**config.mk**
```make
export PLATFORM = ihp-sg13g2
export DESIGN_NAME = parity_group_reduce
export DESIGN_NICKNAME = d
export VERILOG_FILES = /design/src/rtl/parity_pkg.sv /design/src/rtl/parity_group_reduce.sv
export SDC_FILE = /design/constraint.sdc
export NUM_CORES = 1
export LEC_CHECK = 0
export BUFFER_PORTS_ARGS = -buffer_cell sg13g2_buf_4
export CELL_PAD_IN_SITES_DETAIL_PLACEMENT = 0
export CELL_PAD_IN_SITES_GLOBAL_PLACEMENT = 1
export CORE_AREA = 20 20 83 86
export DETAILED_ROUTE_END_ITERATION = 12
export DIE_AREA = 0 0 103 106
export GPL_ROUTABILITY_DRIVEN = 0
export PLACE_DENSITY = 0.31
export REMOVE_ABC_BUFFERS = 1
export SYNTH_ARGS = -nofsm -noshare
export SYNTH_HDL_FRONTEND = slang
export SYNTH_SLANG_ARGS = --single-unit
```
**constraint.sdc**
```tcl
create_clock -name vclk -period 0.95
set_input_delay 0.1425 -clock vclk [all_inputs]
set_output_delay 0.1425 -clock vclk [all_outputs]
set_load 0.03 [all_outputs]
```
**src/rtl/parity_pkg.sv**
```systemverilog
// Shared types and helpers for the parity frame checker and generator.
// The group mask is built at the maximum width so that any DATA_W up to MAX_W can slice it.
package parity_pkg;
    localparam int MAX_W = 64;

    typedef enum logic [1:0] {
        GRP_UPPER    = 2'd0,
        GRP_EVEN_IDX = 2'd1,
        GRP_ODD_IDX  = 2'd2,
        GRP_ALL      = 2'd3
    } grp_e;

    typedef enum logic [1:0] {
        IDLE   = 2'd0,
        ACC    = 2'd1,
        REPORT = 2'd2
    } state_e;

    // Bits at or above w are always zero, so narrower words see only their own lanes.
    function automatic logic [MAX_W-1:0] group_mask(grp_e g, int w);
        logic [MAX_W-1:0] m;
        m = '0;
        for (int i = 0; i < MAX_W; i++) begin
            if (i < w) begin
                unique case (g)
                    GRP_UPPER:    m[i] = (i >= w / 2);
                    GRP_EVEN_IDX: m[i] = (i % 2 == 0);
                    GRP_ODD_IDX:  m[i] = (i % 2 == 1);
                    default:      m[i] = 1'b1;
                endcase
            end
        end
        return m;
    endfunction
endpackage

```
**src/rtl/parity_group_reduce.sv**
```systemverilog
// Combinational XOR reduction of the bit group selected by chk_i.
// Shared with the parity generator, so it carries no state.
module parity_group_reduce
    import parity_pkg::*;
#(
    parameter int DATA_W = 8
) (
    input  logic [DATA_W-1:0] data_i,
    input  logic [1:0]        chk_i,
    output logic              p_w_o
);
    logic [MAX_W-1:0] mask;
    logic [MAX_W-1:0] data_ext;

    assign mask     = group_mask(grp_e'(chk_i), DATA_W);
    assign data_ext = MAX_W'(data_i);
    assign p_w_o    = ^(data_ext & mask);
endmodule

```
==> impl_results.rst, run 1 <==
.. list-table::
   :header-rows: 1

   * - Metric
     - Value
   * - Parity-gate share of the synthesized area counting xor and xnor cells
     - 47.1%
   * - Longest individual stage delay on the worst path
     - 160 ps
   * - Net switching power
     - 0.0379 mW
   * - Crit path launch type
     - primary input
   * - First drt pass iteration count
     - 2
   * - Required time at the worst-slack endpoint
     - 810 ps
   * - Number of max-fanout violations in the final report
     - 0
   * - Fillers
     - 295
   * - Detailed-route DRC error count
     - 0
   * - Part of the total power dissipated in combinational logic
     - 99.8%
   * - Die Outline Area
     - 10900 µm²
   * - Signal arrival time at the worst endpoint
     - 840 ps
   * - DP Cell Count
     - 27
   * - Syn Area/Cell
     - 11.6 µm²
   * - Core box area
     - 3770 µm²
   * - Outcome
     - complete, but fails checks
   * - Share of the cycle needed by the critical path after routing
     - 103%
   * - Startpoint of the worst setup timing path
     - data_i[4]
   * - FMAX
     - 1020 MHz
   * - Wire length of the first global-routing pass
     - 972 µm
   * - Most frequent cells in the layout
     - sg13g2_buf_4, sg13g2_xor2_1, sg13g2_nand4_1, sg13g2_nand2_1
   * - GRT Max-Usage Layer
     - Metal2
   * - Start-to-end type of the worst setup path
     - in2out
   * - Number of antenna violations at the first check in global routing
     - 0
   * - Critical-path top delay cell
     - sg13g2_xor2_1
   * - Fraction of Metal2 tracks used by global routing
     - 1.70%
   * - Metal3 wirelength from detailed routing
     - 341 µm
   * - Leading cell type in the layout, fill and taps excluded
     - sg13g2_buf_4
   * - Via count of the first global-routing pass
     - 166
   * - Distinct cell type count of the synthesized netlist
     - 10
   * - Min-delay src
     - chk_i[0]
   * - Total length of routed Metal4 wires
     - 0 µm
   * - Metal2 WL
     - 284 µm
   * - Initial detailed-routing violation count
     - 8
   * - Width of the chip
     - 103 µm
   * - Maximum capacitance violations
     - 0
   * - Total routing usage reported by global routing
     - 0.809%
   * - Well tap count
     - 0
   * - RSZ-0062 raised after global routing
     - yes
   * - Power consumed by sequential cells
     - 0 mW
   * - Net total in the final layout
     - 40
   * - Clock buf count
     - 0
   * - Top contributor to total power
     - combinational cells
   * - Metal3 capacity usage during global routing
     - 1.55%
   * - Detail Placement HPWL
     - 579 µm
   * - Grt ovf
     - 0
   * - Port-buffer cells
     - 11
   * - Hold Crit Class
     - in2out
   * - Violations in the final reports
     - negative setup slack
   * - I/O pin count
     - 11
   * - Pin count of the biggest net entering global routing
     - 6
   * - Die Span Y
     - 106 µm
   * - Worst Tran Pin Value
     - 157 ps
   * - Crit-path max FO
     - 4
   * - Share of the synthesized area in compound gates (AO/OA/AOI/OAI)
     - 6.86%
   * - Clock period minus final worst setup slack
     - 981 ps
   * - VDD IR max
     - 0.280 mV
   * - Netlist Area Pre-Place
     - 185 µm²
   * - Setup tns final
     - -30.6 ps
   * - Cell area power density
     - 252 nW/µm²
   * - Sequential cells
     - 0
   * - Routed vias/inst
     - 4.43
   * - # diodes
     - 0
   * - Layout area overhead
     - 112%
   * - Sequential cell area in the final layout
     - 0 µm²
   * - Combinational family with the most area after synthesis
     - XOR/XNOR gates
   * - Metal4 track demand over resource
     - 0%
   * - Proportion of synthesized area in mux cells
     - 0%
   * - Final Routed Wirelength
     - 626 µm
   * - Sequential area share after synthesis
     - 0%
   * - Final hold violation count
     - 0
   * - Crit path cell chain
     - buf_8 > xor2_1 > nand2b_2 > nand4_1 > xnor2_1 > buf_4
   * - Smallest setup slack after layout
     - -30.6 ps
   * - Post-DR wirelength/cell
     - 22.4 µm
   * - Cell-internal power
     - 0.0608 mW
   * - Area share of and/or/nand/nor cells after synthesis
     - 46.1%
   * - Sequential fraction of design power
     - 0%
   * - Final setup violation count
     - 1
   * - Core Rows
     - 16
   * - Switching share of power
     - 38.3%
   * - Number of nets with antenna violations after routing
     - 0
   * - Routed vias
     - 124
   * - Number of max-slew violations in the final report
     - 0
   * - Effective utilization at floorplan
     - 4.90%
   * - Post-layout instance count excluding filler cells
     - 28
   * - Worst rel slew slack
     - 93.7%
   * - Endpoint type of the worst setup path
     - output port
   * - YS warnings
     - 0
   * - Instance count of the mapped netlist
     - 16
   * - Share of cells above drive strength 1
     - 42.9%
   * - Power dissipated in combinational cells
     - 0.0987 mW
   * - Leakage power
     - 213 nW
path summary, 6_finish.rpt:
| path | end | slack (ps) | cells past startpoint |
|---|---|---|---|
| min | p_w_o | 630 | 5 |
| max | p_w_o | -30 | 6 |
cell type report:
class	instances	area [µm²]	share of cell area [%]
Timing Repair Buffer	12	207	52.8
Multi-Input combinational cell	16	185	47.2
critical path, delay by kind of cell:
kind | cells | cell delay (ps)
XOR/XNOR | 2 | 260
AND/OR/NAND/NOR | 2 | 250
buffers and inverters | 2 | 180
cells in the mapped netlist:
| library cell | number | area share, % |
|---|---|---|
| sg13g2_a21o_1 | 1 | 6.9 |
| sg13g2_nand2_1 | 2 | 7.8 |
| sg13g2_nand2b_1 | 1 | 4.9 |
| sg13g2_nand2b_2 | 1 | 7.8 |
| sg13g2_nand3_1 | 1 | 4.9 |
| sg13g2_nand4_1 | 2 | 12 |
| sg13g2_nor2_1 | 1 | 3.9 |
| sg13g2_nor2b_1 | 1 | 4.9 |
| sg13g2_xnor2_1 | 1 | 7.8 |
| sg13g2_xor2_1 | 5 | 39 |
stage by stage:
step | power (mW) | util [%] | hold WS [ps] | cell area, µm² | worst slack (ps)
2_1_floorplan | 0.0450 | - | 545 | 185 | 38.0
3_3_place_gp | 0.0925 | 9.13 | 627 | 345 | -118
3_5_place_dp | 0.0920 | 9.13 | 628 | 345 | -104
4_1_cts | 0.0977 | 9.81 | 640 | 370 | -70.2
5_1_grt | 0.108 | 10.4 | 674 | 392 | -143
6_report | 0.0989 | 10.4 | 628 | 392 | -30.6
kinds of logic (layout without fill, tap and decap cells):
kind of cell    Yosys count  after routing
xor+xnor                  6              6
buf+inv                   0             12
compound gates            1              1
simple gates              9              9
what timing repair did:
item                                    4_1_cts  5_1_grt
hold buffers                                  0        0
resized for setup                             2        1
setup buffers                                 1        0
pin swaps                                     4        0
endpoints found under the setup margin        1        1
per-layer routing:
metal / share of wire (%) / up-vias
Metal5: 0 / -
Metal4: 0 / 0
Metal3: 54 / 0
Metal2: 45 / 46
Metal1: - / 78
power by group through the flow:
stage	clock network [mW]	registers [mW]	logic, mW
floorplan	0	0	0.0450
global placement	0	0	0.0925
detailed placement	0	0	0.0920
CTS	0	0	0.0977
global route	0	0	0.108
Note: power is estimated with default switching activity, not from simulation.
==> run 2: changes to the inputs <==
clock period = 1.06 ns   (was 0.95 ns; I/O delays follow)
==> impl_results.rst, run 2 (same netlist as run 1, synthesis figures left out) <==
.. list-table::
   :header-rows: 1

   * - Metric
     - Value
   * - Outcome
     - complete, no violations (was complete, but fails checks)
   * - Cell-internal power
     - 0.0586 mW (was 0.0608 mW)
   * - I/O pin count
     - 11 (unchanged)
   * - Top contributor to total power
     - combinational cells (unchanged)
   * - Routed vias/inst
     - 4.43 (unchanged)
   * - Die Span Y
     - 106 µm (unchanged)
   * - Setup tns final
     - 0 ps (was -30.6 ps)
   * - Number of max-fanout violations in the final report
     - 0 (unchanged)
   * - Leading cell type in the layout, fill and taps excluded
     - sg13g2_buf_4 (unchanged)
   * - Number of max-slew violations in the final report
     - 0 (unchanged)
   * - First drt pass iteration count
     - 2 (unchanged)
   * - Die Outline Area
     - 10900 µm² (unchanged)
   * - Net switching power
     - 0.0344 mW (was 0.0379 mW)
   * - Post-Layout Inst Area
     - 415 µm² (was 392 µm²)
   * - Share of cells above drive strength 1
     - 46.4% (was 42.9%)
   * - Crit path launch type
     - primary input (unchanged)
   * - Post-DR wirelength/cell
     - 22.4 µm (about the same)
   * - Clock period minus final worst setup slack
     - 1010 ps
   * - Start-to-end type of the worst setup path
     - in2out (unchanged)
   * - Port-buffer cells
     - 11 (unchanged)
   * - Layout area overhead
     - 125% (was 112%)
   * - Grt ovf
     - 0 (unchanged)
   * - Pin count of the biggest net entering global routing
     - 6 (unchanged)
   * - Worst rel slew slack
     - 94.8% (was 93.7%)
   * - Maximum capacitance violations
     - 0 (unchanged)
   * - Hold Crit Class
     - in2out (unchanged)
   * - Width of the chip
     - 103 µm (unchanged)
   * - Detailed-route DRC error count
     - 0 (unchanged)
   * - Power dissipated in combinational cells
     - 0.0930 mW (was 0.0987 mW)
   * - Wire length of the first global-routing pass
     - 921 µm (was 972 µm)
   * - Routed vias
     - 124 (unchanged)
   * - Number of nets with antenna violations after routing
     - 0 (unchanged)
   * - Signal arrival time at the worst endpoint
     - 850 ps (was 840 ps)
   * - Area after DPL
     - 345 µm² (unchanged)
   * - Sequential cell area in the final layout
     - 0 µm² (unchanged)
   * - VDD IR max
     - 0.359 mV (was 0.280 mV)
   * - Core Rows
     - 16 (unchanged)
   * - Initial detailed-routing violation count
     - 2 (was 8)
   * - Sequential cells
     - 0 (unchanged)
   * - FMAX
     - 988 MHz
   * - Share of the cycle needed by the critical path after routing
     - 95.5%
   * - Net total in the final layout
     - 40 (unchanged)
   * - Part of the total power dissipated in combinational logic
     - 99.8% (about the same)
   * - Cell area power density
     - 224 nW/µm² (was 252 nW/µm²)
   * - Smallest setup slack after layout
     - 47.5 ps (was -30.6 ps)
   * - Endpoint type of the worst setup path
     - output port (unchanged)
   * - Setup WS pre-CTS
     - -35.2 ps (was -104 ps)
   * - Detail Placement HPWL
     - 564 µm (was 579 µm)
   * - Leakage power
     - 212 nW (was 213 nW)
   * - Total routing usage reported by global routing
     - 0.790% (was 0.809%)
   * - Fillers
     - 289 (was 295)
   * - Final setup violation count
     - 0 (was 1)
   * - Number of antenna violations at the first check in global routing
     - 0 (unchanged)
   * - Core box area
     - 3770 µm² (unchanged)
   * - Effective utilization at floorplan
     - 4.90% (unchanged)
   * - Worst Tran Pin Value
     - 130 ps (was 157 ps)
   * - RSZ-0062 raised after global routing
     - yes (unchanged)
   * - Switching share of power
     - 36.9% (was 38.3%)
   * - Hold-fix buffer count after cts
     - 0 (unchanged)
   * - Final Total Pwr
     - 0.0932 mW (was 0.0989 mW)
   * - Most frequent cells in the layout
     - sg13g2_buf_4, sg13g2_xor2_1, sg13g2_nand4_1, sg13g2_nand2_1, sg13g2_buf_16 (was sg13g2_buf_4, sg13g2_xor2_1, sg13g2_nand4_1, sg13g2_nand2_1)
   * - Via count of the first global-routing pass
     - 154 (was 166)
   * - Well tap count
     - 0 (unchanged)
   * - Clock buf count
     - 0 (unchanged)
   * - Final Routed Wirelength
     - 628 µm (was 626 µm)
   * - # diodes
     - 0 (unchanged)
   * - Required time at the worst-slack endpoint
     - 900 ps (was 810 ps)
   * - Hold slack
     - 660 ps (was 628 ps)
   * - Final hold violation count
     - 0 (unchanged)
   * - Power consumed by sequential cells
     - 0 mW
   * - Crit-path max FO
     - 3 (was 4)
   * - Sequential fraction of design power
     - 0% (about the same)
[run 2: layout make-up]
class              count  area (µm²)  share of cell area, %
multi-input cells     16         185                   44.5
repair buffers        12         230                   55.5
[run 2: power by group through the flow]
stage | sequential (mW) | combinational (mW) | clock [mW]
detailed placement | 0 | 0.0825 | 0
CTS | 0 | 0.0842 | 0
global route | 0 | 0.102 | 0
global placement | 0 | 0.0824 | 0
floorplan | 0 | 0.0404 | 0
[run 2: final timing paths]
path	start	end	slack (ps)	cells past startpoint
setup / recovery	data_i[4]	p_w_o	50	7
hold / removal	chk_i[0]	p_w_o	660	5
[run 2: metrics by stage]
step | instances | utilization (%)
final | 28 | 11.0
after global routing | 28 | 11.0
after CTS | 28 | 9.33
after detailed placement | 27 | 9.13
after global placement | 27 | 9.13
after floorplan | 16 | -
[run 2: worst max-delay path, cell delays in order]
cell	delay (ps)
sg13g2_buf_16	60
sg13g2_xor2_1	120
sg13g2_buf_2	100
sg13g2_nand3_1	40
sg13g2_nand4_1	130
sg13g2_xnor2_1	110
sg13g2_buf_4	130
[run 2: layer usage]
metal | vias up | track usage [%] | routed length, µm
Metal1 | 78 | - | -
Metal2 | 46 | 1.61 | 287
Metal3 | 0 | 1.55 | 341
Metal4 | 0 | 0 | 0
Metal5 | - | 0 | 0
[run 2: what timing repair did]
| action | 4_1_cts | 5_1_grt |
|---|---|---|
| setup endpoints to repair | 1 | 1 |
| pin swaps | 3 | 4 |
| setup buffers | 1 | 0 |
| gates resized for setup | 0 | 5 |
